## config.mk

```make
export PLATFORM = asap7
export DESIGN_NAME = xor_cipher_ctrl
export DESIGN_NICKNAME = d
export VERILOG_FILES = /design/src/rtl/xor_cipher_pkg.sv /design/src/rtl/xor_cipher_ser.sv /design/src/rtl/xor_cipher_ctrl.sv
export SDC_FILE = /design/constraint.sdc
export NUM_CORES = 1
export LEC_CHECK = 0
export BUFFER_PORTS_ARGS = -buffer_cell BUFx2_ASAP7_75t_R
export CAP_MARGIN = 20
export CELL_PAD_IN_SITES_DETAIL_PLACEMENT = 1
export CELL_PAD_IN_SITES_GLOBAL_PLACEMENT = 2
export CORE_MARGIN = 2
export CORE_UTILIZATION = 39
export CORNER = TC
export DETAILED_ROUTE_END_ITERATION = 6
export PLACE_DENSITY = 0.87
export SLEW_MARGIN = 10
export SYNTH_ARGS = -nofsm -noshare
export SYNTH_HDL_FRONTEND = slang
export SYNTH_SLANG_ARGS = --single-unit
```

## constraint.sdc

```tcl
# times in ps, capacitances in fF
create_clock -name clk -period 560 [get_ports clk]
set_input_delay 84 -clock clk [delete_from_list [all_inputs] [get_ports clk]]
set_output_delay 84 -clock clk [all_outputs]
set_load 0.5 [all_outputs]
```

## src/rtl/xor_cipher_pkg.sv

```systemverilog
// Shared types and default sizes for the XOR stream cipher controller.
// Imported by the controller top and its serializer.
package xor_cipher_pkg;

  localparam int M_DEF   = 32;
  localparam int W_DEF   = 8;
  localparam int LAT_DEF = 1;

  typedef enum logic [2:0] {
    IDLE  = 3'd0,
    CFG   = 3'd1,
    SHIFT = 3'd2,
    DRAIN = 3'd3,
    DONE  = 3'd4
  } state_t;

  typedef enum logic {
    LANE_TX = 1'b0,
    LANE_RX = 1'b1
  } lane_t;

endpackage

```

## src/rtl/xor_cipher_ser.sv

```systemverilog
// Shared word serializer/deserializer: drives a word out LSB first and
// rebuilds the returning bit stream into a word, also LSB first.
module xor_cipher_ser
  import xor_cipher_pkg::*;
#(
  parameter int W = W_DEF
) (
  input  logic         clk,
  input  logic         i_load,
  input  logic [W-1:0] i_word,
  input  logic         i_shift,
  output logic         o_bit,
  input  logic         i_sample,
  input  logic         i_bit,
  output logic [W-1:0] o_word_next
);

  logic [W-1:0] r_sreg;
  logic [W-1:0] r_acc;

  // r_sreg holds only the bits not yet driven; bit 0 is launched directly at load.
  always_ff @(posedge clk) begin
    if (i_load) begin
      r_sreg <= i_word >> 1;
    end else if (i_shift) begin
      r_sreg <= r_sreg >> 1;
    end
    if (i_sample) begin
      r_acc <= o_word_next;
    end
  end

  assign o_bit       = r_sreg[0];
  assign o_word_next = {i_bit, r_acc[W-1:1]};

endmodule

```

## src/rtl/xor_cipher_ctrl.sv

```systemverilog
// Key loader, round-robin lane arbiter and bit-serial sequencer that
// time-shares one dual-lane XOR stream cipher between TX and RX byte requests.
module xor_cipher_ctrl
  import xor_cipher_pkg::*;
#(
  parameter int M   = M_DEF,
  parameter int W   = W_DEF,
  parameter int LAT = LAT_DEF
) (
  input  logic         clk,
  input  logic         rst,
  input  logic         key_valid,
  input  logic [M-1:0] key_data,
  output logic         key_ready,
  output logic [M-1:0] key_echo,
  output logic         key_loaded,
  input  logic         tx_valid,
  output logic         tx_ready,
  input  logic [W-1:0] tx_data,
  input  logic         rx_valid,
  output logic         rx_ready,
  input  logic [W-1:0] rx_data,
  output logic         tx_out_valid,
  output logic [W-1:0] tx_out_data,
  output logic         rx_out_valid,
  output logic [W-1:0] rx_out_data,
  output logic         cfg_en,
  output logic         cfg_i,
  input  logic         cfg_o,
  output logic         tx_en,
  output logic         tx_p,
  input  logic         tx_e,
  output logic         rx_en,
  output logic         rx_e,
  input  logic         rx_p
);

  localparam int CNT_W = $clog2(M + W + LAT + 1);

  state_t           r_state;
  lane_t            r_lane;
  lane_t            r_rr;
  logic [CNT_W-1:0] r_cnt;
  logic [M-1:0]     r_key;
  logic [M-1:0]     r_key_echo;
  logic             r_key_loaded;
  logic             r_cfg_en, r_cfg_i;
  logic             r_tx_en, r_tx_p, r_rx_en, r_rx_e;
  logic             r_tx_out_valid, r_rx_out_valid;
  logic [W-1:0]     r_tx_out_data, r_rx_out_data;
  logic [LAT-1:0]   r_en_d;

  logic         w_idle, w_data_ok, w_grant_tx, w_grant_rx, w_load;
  logic         w_ser_bit, w_lane_bit;
  logic [W-1:0] w_sel_data, w_word_next;

  assign w_idle     = (r_state == IDLE);
  assign w_data_ok  = w_idle & r_key_loaded & ~key_valid;
  assign w_grant_tx = tx_valid & (~rx_valid | (r_rr == LANE_TX));
  assign w_grant_rx = rx_valid & ~w_grant_tx;
  assign w_load     = w_data_ok & (w_grant_tx | w_grant_rx);
  assign w_sel_data = w_grant_tx ? tx_data : rx_data;
  assign w_lane_bit = (r_lane == LANE_TX) ? tx_e : rx_p;

  assign key_ready    = w_idle;
  assign tx_ready     = w_data_ok & w_grant_tx;
  assign rx_ready     = w_data_ok & w_grant_rx;
  assign key_echo     = r_key_echo;
  assign key_loaded   = r_key_loaded;
  assign cfg_en       = r_cfg_en;
  assign cfg_i        = r_cfg_i;
  assign tx_en        = r_tx_en;
  assign tx_p         = r_tx_p;
  assign rx_en        = r_rx_en;
  assign rx_e         = r_rx_e;
  assign tx_out_valid = r_tx_out_valid;
  assign tx_out_data  = r_tx_out_data;
  assign rx_out_valid = r_rx_out_valid;
  assign rx_out_data  = r_rx_out_data;

  xor_cipher_ser #(.W(W)) u_ser (
    .clk         (clk),
    .i_load      (w_load),
    .i_word      (w_sel_data),
    .i_shift     (r_state == SHIFT),
    .o_bit       (w_ser_bit),
    .i_sample    (r_en_d[LAT-1]),
    .i_bit       (w_lane_bit),
    .o_word_next (w_word_next)
  );

  always_ff @(posedge clk) begin
    if (rst) begin
      r_state        <= IDLE;
      r_lane         <= LANE_TX;
      r_rr           <= LANE_TX;
      r_cnt          <= '0;
      r_key          <= '0;
      r_key_echo     <= '0;
      r_key_loaded   <= 1'b0;
      r_cfg_en       <= 1'b0;
      r_cfg_i        <= 1'b0;
      r_tx_en        <= 1'b0;
      r_tx_p         <= 1'b0;
      r_rx_en        <= 1'b0;
      r_rx_e         <= 1'b0;
      r_tx_out_valid <= 1'b0;
      r_rx_out_valid <= 1'b0;
      r_tx_out_data  <= '0;
      r_rx_out_data  <= '0;
      r_en_d         <= '0;
    end else begin
      // Enable delayed by the cipher latency marks the cycles whose output bit is live.
      r_en_d[0] <= r_tx_en | r_rx_en;
      for (int i = 1; i < LAT; i++) begin
        r_en_d[i] <= r_en_d[i-1];
      end
      r_tx_out_valid <= 1'b0;
      r_rx_out_valid <= 1'b0;

      case (r_state)
        IDLE: begin
          if (key_valid) begin
            r_key    <= key_data << 1;
            r_cfg_en <= 1'b1;
            r_cfg_i  <= key_data[M-1];
            r_cnt    <= '0;
            r_state  <= CFG;
          end else if (w_load) begin
            r_lane  <= w_grant_tx ? LANE_TX : LANE_RX;
            r_rr    <= w_grant_tx ? LANE_RX : LANE_TX;
            r_tx_en <= w_grant_tx;
            r_tx_p  <= w_grant_tx & tx_data[0];
            r_rx_en <= w_grant_rx;
            r_rx_e  <= w_grant_rx & rx_data[0];
            r_cnt   <= '0;
            r_state <= SHIFT;
          end
        end
        CFG: begin
          r_key_echo <= {r_key_echo[M-2:0], cfg_o};
          if (r_cnt == CNT_W'(M - 1)) begin
            r_cfg_en     <= 1'b0;
            r_cfg_i      <= 1'b0;
            r_key_loaded <= 1'b1;
            r_cnt        <= '0;
            r_state      <= IDLE;
          end else begin
            r_cfg_i <= r_key[M-1];
            r_key   <= r_key << 1;
            r_cnt   <= r_cnt + 1'b1;
          end
        end
        SHIFT: begin
          if (r_cnt == CNT_W'(W - 1)) begin
            r_tx_en <= 1'b0;
            r_tx_p  <= 1'b0;
            r_rx_en <= 1'b0;
            r_rx_e  <= 1'b0;
            r_cnt   <= '0;
            r_state <= DRAIN;
          end else begin
            r_cnt <= r_cnt + 1'b1;
            if (r_lane == LANE_TX) begin
              r_tx_p <= w_ser_bit;
            end else begin
              r_rx_e <= w_ser_bit;
            end
          end
        end
        DRAIN: begin
          // The last output bit is captured on this same edge, so publish the next-value word.
          if (r_cnt == CNT_W'(LAT - 1)) begin
            r_cnt <= '0;
            if (r_lane == LANE_TX) begin
              r_tx_out_valid <= 1'b1;
              r_tx_out_data  <= w_word_next;
            end else begin
              r_rx_out_valid <= 1'b1;
              r_rx_out_data  <= w_word_next;
            end
            r_state <= DONE;
          end else begin
            r_cnt <= r_cnt + 1'b1;
          end
        end
        DONE: begin
          r_state <= IDLE;
        end
        default: begin
          r_state <= IDLE;
        end
      endcase
    end
  end

endmodule

```

## asap7_excerpts/config.mk

```make
# From asap7/config.mk (excerpt)
# The design's config.mk overrides what is set with ?=.
export DONT_USE_CELLS          = *x1p*_ASAP7* *xp*_ASAP7*
export DONT_USE_CELLS          += SDF* ICG*
export IO_PLACER_H             ?= M4
export IO_PLACER_V             ?= M5
export MIN_ROUTING_LAYER       ?= M2
export MIN_CLK_ROUTING_LAYER   ?= M4
export MAX_ROUTING_LAYER       ?= M7
```

## asap7_excerpts/tech.lef

```lef
# From asap7/lef/asap7_tech_1x_201209.lef (excerpt)
LAYER M1
  TYPE ROUTING ;
  DIRECTION VERTICAL ;
  PITCH 0.036 ;
  WIDTH 0.018 ;
END M1
LAYER M2
  TYPE ROUTING ;
  DIRECTION HORIZONTAL ;
  WIDTH 0.018 ;
  PITCH 0.045 0.036 ;
END M2
LAYER M3
  TYPE ROUTING ;
  DIRECTION VERTICAL ;
  PITCH 0.036 ;
  WIDTH 0.018 ;
END M3
LAYER M4
  TYPE ROUTING ;
  DIRECTION HORIZONTAL ;
  PITCH 0.048 ;
  WIDTH 0.024 ;
END M4
LAYER M5
  TYPE ROUTING ;
  DIRECTION VERTICAL ;
  PITCH 0.048 ;
  WIDTH 0.024 ;
END M5
LAYER M6
  TYPE ROUTING ;
  DIRECTION HORIZONTAL ;
  PITCH 0.064 ;
  WIDTH 0.032 ;
END M6
LAYER M7
  TYPE ROUTING ;
  DIRECTION VERTICAL ;
  PITCH 0.064 ;
  WIDTH 0.032 ;
  TYPE ROUTING ;
  DIRECTION VERTICAL ;
END M7
# From asap7/lef/asap7sc7p5t_28_R_1x_220121a.lef (excerpt)
SITE asap7sc7p5t
  CLASS CORE ;
  SIZE 0.054 BY 0.270 ;
END asap7sc7p5t
```

## asap7_excerpts/setRC.tcl

```tcl
# From asap7/setRC.tcl (excerpt)
# Resistance in kohm and capacitance in fF, per um of wire. Final timing uses extracted values instead.
set_layer_rc -layer M2 -resistance 4.62311E-02 -capacitance 1.84542E-01
set_layer_rc -layer M3 -resistance 3.63251E-02 -capacitance 1.53955E-01
set_layer_rc -layer M4 -resistance 2.03083E-02 -capacitance 1.89434E-01
set_layer_rc -layer M5 -resistance 1.93005E-02 -capacitance 1.71593E-01
set_layer_rc -layer M6 -resistance 1.18619E-02 -capacitance 1.76146E-01
set_layer_rc -layer M7 -resistance 1.25311E-02 -capacitance 1.47030E-01
set_wire_rc -signal -resistance 3.23151E-02 -capacitance 1.73323E-01
set_wire_rc -clock -resistance 5.13971E-02 -capacitance 1.44549E-01
```

## asap7_excerpts/cells.lib

```liberty
/* Excerpt of the cell library that the flow read, with its values unchanged. It holds, for a
   selection of cell families, the type with the most instances after synthesis of run 1. It also
   covers part of the worst setup path after synthesis of run 1. Some of that path's arcs have their
   delay table, with only the index points near the path's slews and loads. Of an arc's conditions,
   only those that set its delay on the path are kept. All files have the units and conditions of
   the first. Everything else is left out. */
/* asap7/lib/NLDM/asap7sc7p5t_AO_RVT_TT_nldm_211120.lib.gz */
library (asap7sc7p5t_AO_RVT_TT_nldm_211120) {
  delay_model : table_lookup;
  capacitive_load_unit (1,ff);
  leakage_power_unit : "1pW";
  time_unit : "1ps";
  voltage_unit : "1V";
  input_threshold_pct_fall : 50;
  input_threshold_pct_rise : 50;
  nom_temperature : 25;
  nom_voltage : 0.7;
  output_threshold_pct_fall : 50;
  output_threshold_pct_rise : 50;
  slew_lower_threshold_pct_fall : 10;
  slew_lower_threshold_pct_rise : 10;
  slew_upper_threshold_pct_fall : 90;
  slew_upper_threshold_pct_rise : 90;
  operating_conditions (PVT_0P7V_25C) {
    process : 1;
    temperature : 25;
    voltage : 0.7;
  }
  lu_table_template (delay_template_7x7_x1) {
    variable_1 : input_net_transition;
    variable_2 : total_output_net_capacitance;
  }
  cell (AO21x2_ASAP7_75t_R) {
    area : 0.10206;
    pin (Y) {
      direction : output;
      function : "(A1 * A2) + (B)";
      timing () {
        related_pin : "A2";
        timing_sense : positive_unate;
        timing_type : combinational;
        cell_fall (delay_template_7x7_x1) {
          index_1 ("20, 40");
          index_2 ("1.44, 2.88, 5.76, 11.52");
          values ( \
            "28.0026, 31.4617, 37.1796, 47.2686", \
            "33.9511, 37.398, 43.0959, 53.2107" \
          );
        }
      }
    }
    pin (A1) {
      direction : input;
      capacitance : 0.556339;
    }
    pin (A2) {
      direction : input;
      capacitance : 0.5718;
    }
    pin (B) {
      direction : input;
      capacitance : 0.572446;
    }
  }
}
/* asap7/lib/NLDM/asap7sc7p5t_INVBUF_RVT_TT_nldm_220122.lib.gz */
library (asap7sc7p5t_INVBUF_RVT_TT_nldm_211120) {
  lu_table_template (delay_template_7x7_x1) {
    variable_1 : input_net_transition;
    variable_2 : total_output_net_capacitance;
  }
  cell (BUFx6f_ASAP7_75t_R) {
    area : 0.1458;
    pin (Y) {
      direction : output;
      function : "A";
      timing () {
        related_pin : "A";
        timing_sense : positive_unate;
        timing_type : combinational;
        cell_fall (delay_template_7x7_x1) {
          index_1 ("10, 20, 40, 80");
          index_2 ("2.88, 5.76");
          values ( \
            "17.6858, 19.9362", \
            "21.2604, 23.4789", \
            "27.2737, 29.6023", \
            "35.5785, 38.1133" \
          );
        }
      }
    }
    pin (A) {
      direction : input;
      capacitance : 1.20287;
    }
  }
  cell (INVx1_ASAP7_75t_R) {
    area : 0.04374;
    leakage_power () {
      value : 51.1588;
    }
    pin (Y) {
      direction : output;
      function : "!A";
    }
    pin (A) {
      direction : input;
      capacitance : 0.619928;
    }
  }
}
/* asap7/lib/NLDM/asap7sc7p5t_OA_RVT_TT_nldm_211120.lib.gz */
library (asap7sc7p5t_OA_RVT_TT_nldm_211120) {
  lu_table_template (delay_template_7x7_x1) {
    variable_1 : input_net_transition;
    variable_2 : total_output_net_capacitance;
  }
  cell (OA211x2_ASAP7_75t_R) {
    area : 0.11664;
    leakage_power () {
      value : 158.446;
    }
    pin (Y) {
      direction : output;
      function : "(A1 * B * C) + (A2 * B * C)";
      timing () {
        related_pin : "B";
        timing_sense : positive_unate;
        timing_type : combinational;
        when : "(A1 * A2 * C)";
        cell_fall (delay_template_7x7_x1) {
          index_1 ("5, 10");
          index_2 ("1.44, 2.88");
          values ( \
            "35.09, 39.0991", \
            "36.8354, 40.8781" \
          );
        }
      }
    }
    pin (A1) {
      direction : input;
      capacitance : 0.488092;
    }
    pin (A2) {
      direction : input;
      capacitance : 0.516908;
    }
    pin (B) {
      direction : input;
      capacitance : 0.393812;
    }
    pin (C) {
      direction : input;
      capacitance : 0.404454;
    }
  }
}
/* asap7/lib/NLDM/asap7sc7p5t_SEQ_RVT_TT_nldm_220123.lib */
library (asap7sc7p5t_SEQ_RVT_TT_nldm_220123) {
  lu_table_template (delay_template_7x7) {
    variable_1 : input_net_transition;
    variable_2 : total_output_net_capacitance;
  }
  cell (DFFHQNx1_ASAP7_75t_R) {
    area : 0.2916;
    leakage_power () {
      value : 229.737;
    }
    pin (QN) {
      direction : output;
      function : "IQN";
      timing () {
        related_pin : "CLK";
        timing_sense : non_unate;
        timing_type : rising_edge;
        cell_fall (delay_template_7x7) {
          index_1 ("5, 10");
          index_2 ("2.88, 5.76, 11.52");
          values ( \
            "58.9449, 71.3712, 92.0028", \
            "60.6831, 73.1098, 93.7363" \
          );
        }
      }
    }
    pin (CLK) {
      direction : input;
      capacitance : 0.474736;
    }
    pin (D) {
      direction : input;
      capacitance : 0.558822;
    }
    ff (IQN,IQNN) {
      clocked_on : "CLK";
      next_state : "!D";
    }
  }
}
/* asap7/lib/NLDM/asap7sc7p5t_SIMPLE_RVT_TT_nldm_211120.lib.gz */
library (asap7sc7p5t_SIMPLE_RVT_TT_nldm_211120) {
  lu_table_template (delay_template_7x7_x1) {
    variable_1 : input_net_transition;
    variable_2 : total_output_net_capacitance;
  }
  cell (OR3x2_ASAP7_75t_R) {
    area : 0.10206;
    pin (Y) {
      direction : output;
      function : "(A) + (B) + (C)";
      timing () {
        related_pin : "B";
        timing_sense : positive_unate;
        timing_type : combinational;
        cell_fall (delay_template_7x7_x1) {
          index_1 ("40, 80");
          index_2 ("2.88, 5.76");
          values ( \
            "46.7935, 53.415", \
            "55.0868, 61.9103" \
          );
        }
      }
    }
    pin (A) {
      direction : input;
      capacitance : 0.59146;
    }
    pin (B) {
      direction : input;
      capacitance : 0.551112;
    }
    pin (C) {
      direction : input;
      capacitance : 0.58047;
    }
  }
}
```

# --- Word-level counts from Yosys, hierarchy flattened ---
# Cells that the tools add are included.
# W data, S select, Z words.
word_totals:
  register_bits: 116
  in_bits: 56
  output_inout_bits: 60
  word_cells: 120
op_classes:
  addsub: 1
  eq_ne: 15
  muxes: 46
  bitwise_logic: 19
  reduce_logical: 19
ops:
  columns: ["operator", "count"]
  rows:
  - ["$mux W32", 2]
  - ["$pmux W32 S2", 1]
  - ["$mux W6", 5]
  - ["$pmux W6 S4", 1]
  - ["$mux W1", 22]
  - ["$reduce_and A4 Y1", 4]
  - ["$mux W3", 5]
  - ["$reduce_and A3 Y1", 5]
  - ["$mux W7", 2]
  - ["$ne A2 B2 Y1 const B", 6]
  - ["$pmux W1 S2", 6]
  - ["$pmux W3 S4", 1]
  - ["$and A1 B1 Y1", 9]
  - ["$mux W8", 1]
  - ["$not A1 Y1", 7]
  - ["$add A6 B1 Y6 const B", 1]
  - ["$eq A3 B2 Y1 const B", 2]
  - ["$eq A6 B3 Y1 const B", 1]
  - ["$eq A6 B5 Y1 const B", 1]
  - ["$logic_not A6 Y1", 1]
  - ["$ne A3 B3 Y1 const B", 2]
  - ["$reduce_and A2 Y1", 3]
  - ["$reduce_bool A2 Y1", 3]
  - ["$reduce_bool A4 Y1", 1]
  - ["6 further kinds", 8]

# --- Longest topological paths before layout ---
# Gate-level depths: netlist of run 1.
logic_depth:
  depth_word: 10
  depth_mapped: 9
  depth_no_buf: 5

# --- By module ---
# From an unflattened synthesis of run 1, not the netlist that was laid out.
hier_totals:
  hier_cells: 602
  area_unflattened_um2: 78.819
by_module_without_submodules:
  columns: ["module", "n_inst", "cells_each", "area_each_um2", "seq_area_each_um2"]
  rows:
  - ["xor_cipher_ctrl", 1, 536, 70.407, 29.160]
  - ["xor_cipher_ser", 1, 66, 8.413, 4.082]

# --- Worst setup path after synthesis of run 1 ---
# Ideal clock, no wire load.
synth_path:
  kind: "reg-to-reg"
  start: "reg r_cnt[1]"
  end: "reg r_key[23]"
  setup_time_ps: 21.5
  arrival_ps: 275.2
  required_ps: 538.5
  path_slack_ps: 263.3
  stages_incl_launch_ff: 7
  n_path_buf: 1
  period_less_slack_ps: 296.7
  path_cell_list: "DFFHQNx1 OR3x2 OR4x1 AO21x2 BUFx6f OA211x2 AOI211x1"
synth_between:
  elab_chain_len: 3
synth_rtl:
  columns: ["item", "line", "rtl"]
  rows:
  - ["from (decl)", "xor_cipher_ctrl.sv:43", "logic [CNT_W-1:0] r_cnt;"]
  - ["from (signal assigned)", "xor_cipher_ctrl.sv:151", "r_cnt <= r_cnt + 1'b1;"]
  - ["from (signal assigned)", "xor_cipher_ctrl.sv:163", "r_cnt <= r_cnt + 1'b1;"]
  - ["from (signal assigned)", "xor_cipher_ctrl.sv:184", "r_cnt <= r_cnt + 1'b1;"]
  - ["$eq A6 B5 Y1", "xor_cipher_ctrl.sv:142", "if (r_cnt == CNT_W'(M - 1)) begin"]
  - ["$ne A2 B2 Y1 (no source line)", null, null]
  - ["$reduce_and A3 Y1 (no source line)", null, null]
  - ["to (signal assigned)", "xor_cipher_ctrl.sv:124", "r_key <= key_data << 1;"]
  - ["to (signal assigned)", "xor_cipher_ctrl.sv:150", "r_key <= r_key << 1;"]
  - ["to (decl)", "xor_cipher_ctrl.sv:44", "logic [M-1:0] r_key;"]
# Every way passes these cells.
# A chain may end at the register's enable or synchronous reset.

# --- Worst setup path after layout of run 1 ---
layout_path:
  start: "reg r_state[2]"
  end: "out tx_ready"
layout_between:
  elab_chain_len: 4
layout_rtl:
  columns: ["item", "line", "rtl"]
  rows:
  - ["from (decl)", "xor_cipher_ctrl.sv:40", "state_t r_state;"]
  - ["from (signal assigned)", "xor_cipher_ctrl.sv:94", "r_state <= IDLE;"]
  - ["from (signal assigned)", "xor_cipher_ctrl.sv:128", "r_state <= CFG;"]
  - ["from (signal assigned)", "xor_cipher_ctrl.sv:137", "r_state <= SHIFT;"]
  - ["$logic_not A3 Y1", "xor_cipher_ctrl.sv:57", "assign w_idle = (r_state == IDLE);"]
  - ["$and A1 B1 Y1 (2 in a row)", "xor_cipher_ctrl.sv:58", "assign w_data_ok = w_idle & r_key_loaded & ~key_valid;"]
  - ["$and A1 B1 Y1", "xor_cipher_ctrl.sv:66", "assign tx_ready = w_data_ok & w_grant_tx;"]
  - ["to (decl)", "xor_cipher_ctrl.sv:18", "output logic tx_ready,"]
# Every way passes these cells.

# --- Cells and area after synthesis of run 1, for the excerpt's cell types ---
synth_cells_by_type:
  columns: ["lib_cell", "count", "area_um2"]
  rows:
  - ["DFFHQNx1", 114, 33.242]
  - ["OA211x2", 86, 10.031]
  - ["INVx1", 82, 3.587]
  - ["BUFx6f", 4, 0.583]
  - ["AO21x2", 1, 0.102]
  - ["OR3x2", 1, 0.102]
  - ["types not in the excerpt (22)", 296, 29.189]
  - ["total", 584, 76.837]

# --- Slew, load and delay along the worst setup path after synthesis of run 1 ---
# Ideal clock, no wire load.
synth_launch:
  kind: "reg-to-reg"
  launch_clock_arrival_ps: 0.0
synth_arcs:
  columns: ["lib_cell", "arc", "edge_in_out", "in_slew_ps", "load_cap_fF", "arc_delay_ps", "out_arrival_ps"]
  rows:
  - ["DFFHQNx1", "CLK to QN", "rise to fall", 0.0, 4.60, 64.6, 64.6]
  - ["OR3x2", "B to Y", "fall to fall", 45.8, 3.19, 48.7, 113.3]
  - ["OR4x1", "D to Y", "fall to fall", 21.0, 3.27, 51.9, 165.2]
  - ["AO21x2", "A2 to Y", "fall to fall", 31.4, 4.59, 38.2, 203.4]
  - ["BUFx6f", "A to Y", "fall to fall", 21.8, 3.88, 22.6, 226.0]
  - ["OA211x2", "B to Y", "fall to fall", 9.3, 0.88, 35.0, 261.1]
  - ["AOI211x1", "B to Y", "fall to rise", 13.7, 0.56, 14.2, 275.2]
synth_path_end:
  arrival_ps: 275.2
  required_ps: 538.5
  path_slack_ps: 263.3

==> impl_metrics.json, run 1 <==
{
  "viasPerCell": 6.87,
  "period_minus_slack_ps": 383,
  "max_clock_freq_ghz": 2.61,
  "dpl_cell_area_um2": 84.7,
  "synth_compound_area_frac": 0.276,
  "detail-route-antenna-nets": 0,
  "start_util": 0.401,
  "outcome": "completed",
  "async_flop_share": 0,
  "cts_tree": "built",
  "final.setup.worst_slack_ps": 177,
  "wirelength_um": 1660,
  "p_sw_frac": 0.243,
  "critPathCaptureType": "output pin",
  "pwr-share-seq": 0.435,
  "p_leak_nw": 78.1,
  "ctsRootBufferMaster": "BUFx4",
  "std_cell_rows": 51,
  "path_cells": "AND3x1 > AND4x1 > BUFx2",
  "fin_area_um2": 89.7,
  "first_iter_violations": 144,
  "synth_warnings": 1,
  "synth_area_um2": 76.8,
  "worst-setup-path-type": "register to output pin",
  "synthesis.nets": 640,
  "synth_comb_area_leader": "compound AO/OA/AOI/OAI gates",
  "setup_viol": 0,
  "wl_m2_um": 665,
  "dr_total_vias": 5404,
  "wl_m3_um": 760,
  "power.switching_uw": 161,
  "drc_errors": 0,
  "clkSinkCount": 114,
  "core_area_um2": 192,
  "ios": 116,
  "antenna_cells": 0,
  "layout.nets": 730,
  "combPwrFrac": 0.166,
  "cts_made_buffers": 17,
  "drv_slew": 0,
  "setup_tns_ps": 0,
  "min_from": "tx_data[6]",
  "fp.dieH_um": 18.0,
  "insertion_delay_ps": 82,
  "start_kind": "register",
  "synth_cell_type_count": 28,
  "crit_required_ps": 476,
  "max_slew_margin": 0.180,
  "worst_pin_slew_ps": 262,
  "cp_num_buf_inv": 1,
  "crit_fanout": 7,
  "synthSimpleGateAreaFrac": 0.193,
  "path_clk_slew_ps": 13,
  "yosysTopAreaCellShare": 0.433,
  "grt_usage": 0.0625,
  "synthAdderAreaFrac": 0,
  "fillCellCount": 1235,
  "yosys_most_used_dff": "DFFHQNx1",
  "grt_pass1_wl_um": 2650,
  "seq_area_frac_synth": 0.433,
  "power.internal_uw": 501,
  "crit_slowest_cell": "DFFHQNx1",
  "grt_pass1_vias": 5436,
  "place_inst": 757,
  "utilization": 0.467,
  "synthTopCellsByCount": "DFFHQNx1, OA211x2, INVx1",
  "r2r_start": "r_state[2]",
  "yosys.area.top_type": "DFFHQNx1",
  "die-area_um2": 325,
  "wl_m4_um": 152,
  "power.share.clock": 0.399,
  "finClkSkew_ps": 4.61,
  "crit_start": "r_state[2]",
  "syn_inst": 584,
  "grt_max_degree": 68,
  "fin_hold_ws_ps": 27.3,
  "cts_setup_buffers": 0,
  "area_delta_synth_final_pct": 16.7,
  "final_cell_count_no_fill": 787,
  "synth_xor_xnor_area_share": 0,
  "powerDensity_nw_per_um2": 7390,
  "cts_hold_buf": 0,
  "period_share": 0.685,
  "ys_seq_elements": 114,
  "place_congestion": 0.554,
  "crit_arrival_ps": 299,
  "layout-drive-gt1-share": 0.409,
  "yosysMostFrequentCell": "DFFHQNx1",
  "power_uw": 663,
  "peakVddDrop_mv": 1.90,
  "wl_per_cell_um": 2.11,
  "final_hold_viol_count": 0,
  "dp_slack_ps": 205,
  "die_w_um": 18.0,
  "rsz0062_at_grt": "no",
  "drt_pass1_iterations": 4,
  "avgSynthCellArea_um2": 0.132,
  "dpl.hpwl_um": 1210,
  "clock_path_buffers": 2,
  "grt-ovfl-total": 0,
  "ys_top_cells_by_area": "DFFHQNx1, OA211x2, NAND2x1, AOI211x1, OR3x1",
  "io_buffers": 115,
  "critPathTopFamily": "simple AND/OR/NAND/NOR gates",
  "h-tree-depth": 4,
  "hp-class": "primary input to register",
  "ctsResizeCount": 0,
  "drv_cap": 0,
  "slowest_delay_ps": 75
}
path summary, 6_finish.rpt:
kind | endpoint | slack (ps) | cells after the start
worst max register to register | r_key[14] | 195 | 6
worst min register to register | u_ser.r_sreg[5] | 56 | 1
worst max-delay path | tx_ready | 177 | 3
worst min-delay path | u_ser.r_sreg[5] | 27 | 3
logic make-up (layout without fill, tap and decap cells):
kind of cell | after synthesis | count (layout)
AO/OA/AOI/OAI | 174 | 174
buffers and inverters | 131 | 232
flip-flops | 114 | 114
AND/OR/NAND/NOR | 165 | 165
final cells by class:
type / instances / area, um2 / area share
clock inverters: 2 / 0.146 / 0.00163
repair buffers: 120 / 8.82 / 0.0984
well taps: 102 / 2.97 / 0.0332
flip-flops and latches: 114 / 33.2 / 0.371
clock buffers: 28 / 4.78 / 0.0533
inverters: 82 / 3.60 / 0.0402
multi-input cells: 339 / 36.1 / 0.403
registers in the layout, summed over array words and instances, names as in the netlist, 3 cells and up:
signal,count
rx_out_data,8
tx_out_data,8
r_state,3
u_ser.r_sreg,7
u_ser.r_acc,7
r_key,31
r_cnt,6
key_echo,32
placed cells by master, fill, tap and decap left out, drive strengths merged:
cell	count
AOI22	3
OR2	5
NOR3	2
OA211	86
AOI21	4
OR4	5
AO221	1
OR3	44
NOR2	10
INV	84
AND4	2
OA21	21
AND5	2
OR5	1
NAND2	67
DFFHQN	114
AND3	11
OAI21	3
AO32	1
AND2	15
AO21	24
NAND3	1
BUF	148
AOI211	31
power groups by stage:
stage | clock (mW) | combinational, mW | sequential, mW
floorplan | 0 | 0.0922 | 0.293
global placement | 0 | 0.109 | 0.295
detailed placement | 0 | 0.111 | 0.295
CTS | 0.267 | 0.111 | 0.288
global route | 0.276 | 0.118 | 0.289
finish | 0.264 | 0.110 | 0.288
worst reg2reg max path, delay by kind of cell, from the launching register on:
kind,cells,stage delay [ps]
flops,1,73
compound gates,3,149
buf+inv,1,48
simple gates,2,74
per-layer routing:
metal	track usage	part of all wire	vias to the layer above
M1	-	-	2189
M2	0.136	0.40	2878
M3	0.119	0.46	265
M4	0.0286	0.092	70
M5	0.0229	0.049	2
M6	0	0	0
M7	0	0	-
Power figures use the tool's default switching activity.
==> inputs of run 2 (changes only) <==
- CORE_UTILIZATION: 39 -> 33
- PLACE_DENSITY: 0.87 -> 0.78
- clock period: 560 -> 326 ps (I/O delays scaled with it)
==> run 2 against run 1 <==
  * Power is 80% higher
  * Routed wire length is 7.9% higher
  * Final area is 3.3% higher
  * Cell count is 3.8% higher
  * Sequential power is 71% higher
  * Count of clock-buffer cells in the layout is 8 lower
  * Worst setup slack worse by 170 ps
  * Largest cell class unchanged
  * Via count is 2.0% higher
  * Sequential share of layout area is 1.2 points lower
  * Non-clock buffer count is 19 higher
==> impl_metrics.json, run 2 (synthesis gave the netlist of run 1 again) <==
{
  "die-area_um2": 371,
  "clkSinkCount": 114,
  "hp-class": "primary input to register",
  "clock_path_buffers": 2,
  "wl_per_cell_um": 2.19,
  "final_cell_mix": "BUFx2, DFFHQNx1, OA211x2, INVx1, NAND2x1",
  "peakVddDrop_mv": 4.28,
  "area_delta_synth_final_pct": 20.5,
  "layout-drive-gt1-share": 0.433,
  "power.internal_uw": 873,
  "grt-ovfl-total": 0,
  "grt_pass1_wl_um": 2800,
  "worst-setup-path-type": "register to output pin",
  "antenna_cells": 0,
  "critPathTopFamily": "simple AND/OR/NAND/NOR gates",
  "period_minus_slack_ps": 315,
  "first_iter_violations": 100,
  "cts_tree": "built",
  "setup_viol": 0,
  "detail-route-antenna-nets": 0,
  "drv_cap": 0,
  "drc_errors": 0,
  "viasPerCell": 6.75,
  "powerDensity_nw_per_um2": 12900,
  "p_leak_nw": 82.9,
  "wirelength_um": 1790,
  "critPathCaptureType": "output pin",
  "crit_slowest_cell": "DFFHQNx1",
  "multiInputGateArea_um2": 36.4,
  "pwr-share-seq": 0.414,
  "start_util": 0.341,
  "cp_num_buf_inv": 1,
  "setup_tns_ps": 0,
  "place_congestion": 0.535,
  "rsz0062_at_grt": "yes",
  "outcome": "completed",
  "final_common_cell": "BUFx2",
  "ctsRootBufferMaster": "BUFx4",
  "max_clock_freq_ghz": 3.18,
  "path_cells": "AND3x4 > AND4x2 > BUFx2",
  "fin_hold_ws_ps": 4.93,
  "drv_slew": 0,
  "combPwrFrac": 0.166,
  "largest_reg_flops": 32,
  "dp_slack_ps": 19.1,
  "power.share.clock": 0.420,
  "grt_max_degree": 37,
  "power_mw": 1.19,
  "layout.nets": 750,
  "period_share": 0.966,
  "drt_pass1_iterations": 4,
  "h-tree-depth": 4,
  "slowest_delay_ps": 67,
  "gr-usage-m3": 0.109,
  "path_clk_slew_ps": 15,
  "crit_required_ps": 277,
  "ios": 116,
  "rrSetupSlack_ps": 27,
  "crit_arrival_ps": 266,
  "use_m2": 0.127,
  "std_cell_rows": 55,
  "p_sw_frac": 0.267,
  "fillCellCount": 1393,
  "start_kind": "register",
  "finClkSkew_ps": 5.07,
  "fp.dieH_um": 19.3,
  "busiest_layer": "M2",
  "grt_pass1_vias": 5477,
  "dpl.hpwl_um": 1300,
  "insertion_delay_ps": 83,
  "die_w_um": 19.3,
  "crit_fanout": 7,
  "final_hold_viol_count": 0,
  "worst_pin_slew_ps": 134,
  "final.setup.worst_slack_ps": 11.1,
  "io_buffers": 115,
  "register_area_um2": 33.3,
  "core_area_um2": 225,
  "cts_made_buffers": 17,
  "dr_total_vias": 5513,
  "grt_usage": 0.0588,
  "grtUsagem4": 0.0297,
  "max_slew_margin": 0.583,
  "power.switching_uw": 318
}
run 2: cell count changes in the layout (fill, tap and decap cells not counted), moves of 2 or more:
cell,change
BUFx3,+12
BUFx6f,+4
BUFx24,+2
INVx6,+3
BUFx4f,-5
INVx5,+5
INVx3,+2
BUFx10,-3
run 2: final timing paths:
kind | from | to | depth (start not counted)
worst max-delay path | r_state[1] | tx_ready | 3
worst min-delay path | rx_data[1] | u_ser.r_sreg[0] | 3
worst max register to register | r_cnt[0] | r_key[30] | 5
worst min register to register | u_ser.r_sreg[5] | u_ser.r_sreg[5] | 1
run 2: final cells by class:
cell class,count,share of cell area
tap,110,0.0346
multi-input combinational,340,0.393
sequential,114,0.359
timing repair buffer,139,0.115
inverter,82,0.0389
clock inverter,12,0.0124
clock buffer,20,0.0466
run 2: worst min-delay path, delay by kind of cell:
kind                   cells  cell delay [ps]
buffers and inverters      1               15
AOI/OAI and AO/OA          2               38
run 2: repair_timing:
| action | CTS | global route |
|---|---|---|
| setup endpoints to repair | 2 | 26 |
| setup buffers | 2 | 1 |
| cloned | 0 | 1 |
| endpoints found under the hold margin | 1 | 2 |
| pin swaps | 0 | 2 |
| resized for setup | 4 | 3 |
| hold buffers | 2 | 2 |
run 2: power by group through the flow:
stage | clock network [mW] | logic [mW] | registers (mW)
final | 0.500 | 0.198 | 0.493
after global routing | 0.520 | 0.211 | 0.494
after CTS | 0.506 | 0.199 | 0.493
after detailed placement | 0 | 0.198 | 0.505
after global placement | 0 | 0.194 | 0.505
after floorplan | 0 | 0.158 | 0.503
run 2: through the flow:
stage	std cells	utilization	area [um2]
CTS	813	0.409	92.2
global placement	777	0.383	86.2
finish	817	0.411	92.6
global route	817	0.411	92.6
floorplan	584	-	76.8
detailed placement	777	0.383	86.2
run 2: layer usage:
metal,up-vias,wire length [um]
M1,2233,-
M2,2953,734
M3,253,794
M4,74,177
M5,0,84
M6,0,0
M7,-,0
==> inputs of run 3 (changes only) <==
- CORE_UTILIZATION: 33 -> 36
- PLACE_DENSITY: 0.78 -> 0.81
- clock period: 326 -> 340 ps (I/O delays scaled with it)
==> run 3 against run 2 <==
  * Non-clock buffer count decreased by 10
  * Critical path depth increased by 1
  * Routed wire length decreased by 3.1%
  * Count of clock-buffer cells in the layout decreased by 1
  * Via count decreased by 1.1%
  * Worst hold slack improved by 3.6 ps
  * Critical path type unchanged
  * Combinational power decreased by 6%
==> impl_metrics.json, run 3 (synthesis gave the netlist of run 1 again) <==
{
  "power.share.clock": 0.412,
  "worst_pin_slew_ps": 135,
  "layout.nets": 739,
  "insertion_delay_ps": 82,
  "crit_fanout": 7,
  "final_hold_viol_count": 0,
  "cp-endpoint": "rx_ready",
  "start_util": 0.370,
  "drc_errors": 0,
  "die-area_um2": 346,
  "io_buffers": 115,
  "power.switching_uw": 304,
  "hold_depth": 4,
  "crit_required_ps": 289,
  "rrSetupSlack_ps": 13,
  "p_leak_nw": 80.7,
  "max_clock_freq_ghz": 3.04,
  "viasPerCell": 6.80,
  "path_clk_slew_ps": 15,
  "powerDensity_nw_per_um2": 12300,
  "final_common_cell": "BUFx2",
  "std_cell_rows": 53,
  "setup_tns_ps": 0,
  "hp-class": "primary input to register",
  "drv_slew": 0,
  "ios": 116,
  "detail-route-antenna-nets": 0,
  "grt-ovfl-total": 0,
  "grt_pass1_wl_um": 2720,
  "grt_pass1_vias": 5373,
  "dr_total_vias": 5454,
  "ctsRootBufferMaster": "BUFx4",
  "finClkSkew_ps": 5.04,
  "area_delta_synth_final_pct": 18.7,
  "drv_cap": 0,
  "place_congestion": 0.537,
  "outcome": "completed",
  "wl_per_cell_um": 2.16,
  "cts_tree": "built",
  "min_from": "rx_data[6]",
  "layout-drive-gt1-share": 0.422,
  "fillCellCount": 1304,
  "final.setup.worst_slack_ps": 11.6,
  "pwr-share-seq": 0.422,
  "period_minus_slack_ps": 328,
  "max_slew_margin": 0.577,
  "largest_reg_flops": 32,
  "antenna_cells": 0,
  "combPwrFrac": 0.166,
  "rsz0062_at_grt": "no",
  "r2r_end": "r_key[29]",
  "cts_made_buffers": 17,
  "reg2reg_depth": 5,
  "first_iter_violations": 165,
  "utilization": 0.439,
  "core_area_um2": 208,
  "die_w_um": 18.6,
  "peakVddDrop_mv": 4.18,
  "worst-setup-path-type": "register to output pin",
  "dpl.hpwl_um": 1250,
  "start_kind": "register",
  "period_share": 0.966,
  "clkSinkCount": 114,
  "crit_arrival_ps": 277,
  "grt_usage": 0.0604,
  "power.internal_uw": 815,
  "p_sw_frac": 0.271,
  "crit_start": "r_state[2]",
  "setup_viol": 0,
  "final_cell_mix": "BUFx2, DFFHQNx1, OA211x2, INVx1, NAND2x1",
  "critPathCaptureType": "output pin",
  "clock_path_buffers": 2,
  "fp.dieH_um": 18.6,
  "r2r_start": "r_cnt[2]",
  "grt_max_degree": 62,
  "cts_setup_buffers": 0,
  "h-tree-depth": 4,
  "wirelength_um": 1740,
  "power_mw": 1.12,
  "dp_slack_ps": 32.8,
  "drt_pass1_iterations": 4
}
==> run 3: cell type report <==
class                   count  area [um2]  area share
clock inverters            13        1.21      0.0133
clock buffers              19        4.01      0.0440
multi-input cells         339        36.2       0.397
inverters                  82        3.60      0.0395
repair buffers            129        9.81       0.108
flip-flops and latches    114        33.3       0.365
well taps                 106        3.09      0.0339
==> run 3: power groups by stage <==
stage	Combinational [mW]	Clock [mW]	Sequential, mW
after floorplan	0.152	0	0.482
after global placement	0.184	0	0.484
after detailed placement	0.187	0	0.484
after CTS	0.188	0.464	0.473
after global routing	0.198	0.480	0.474
final	0.186	0.461	0.472
==> run 3: through the flow <==
stage               hold slack, ps  cells  instance area (um2)
detailed placement            54.8    768                 85.7
CTS                           6.13    802                 91.1
global placement              54.1    768                 85.7
floorplan                     52.8    584                 76.8
global route                  3.46    802                 91.2
finish                        8.53    802                 91.2
==> run 3: how the worst min path moves through the flow <==
stage,endpoint,slack [ps]
floorplan,u_ser.r_sreg[5],53
global placement,u_ser.r_sreg[5],54
detailed placement,u_ser.r_sreg[5],55
CTS,u_ser.r_sreg[5],6
global route,u_ser.r_sreg[3],3
finish,u_ser.r_sreg[5],9
==> run 3: routing by layer <==
layer | vias up | GRT usage | share of wire | routed length [um]
M7 | - | 0 | 0 | 0
M6 | 0 | 0 | 0 | 0
M5 | 0 | 0.0228 | 0.047 | 82
M4 | 72 | 0.0322 | 0.10 | 175
M3 | 255 | 0.113 | 0.45 | 778
M2 | 2918 | 0.130 | 0.40 | 699
M1 | 2209 | - | - | -
==> run 3: timing repair <==
action | 4_1_cts | 5_1_grt
gates resized for setup | 3 | 1
hold buffers | 2 | 0
hold endpoints to repair | 1 | 0
setup endpoints to repair | 2 | 2
pin swaps | 0 | 0
==> run 3: worst max-delay path, cell delays in order (launching register included) <==
cell and delay (ps):
DFFHQNx2 76, AND3x4 39, NAND2x1 18, NOR3x1 30, BUFx2 29
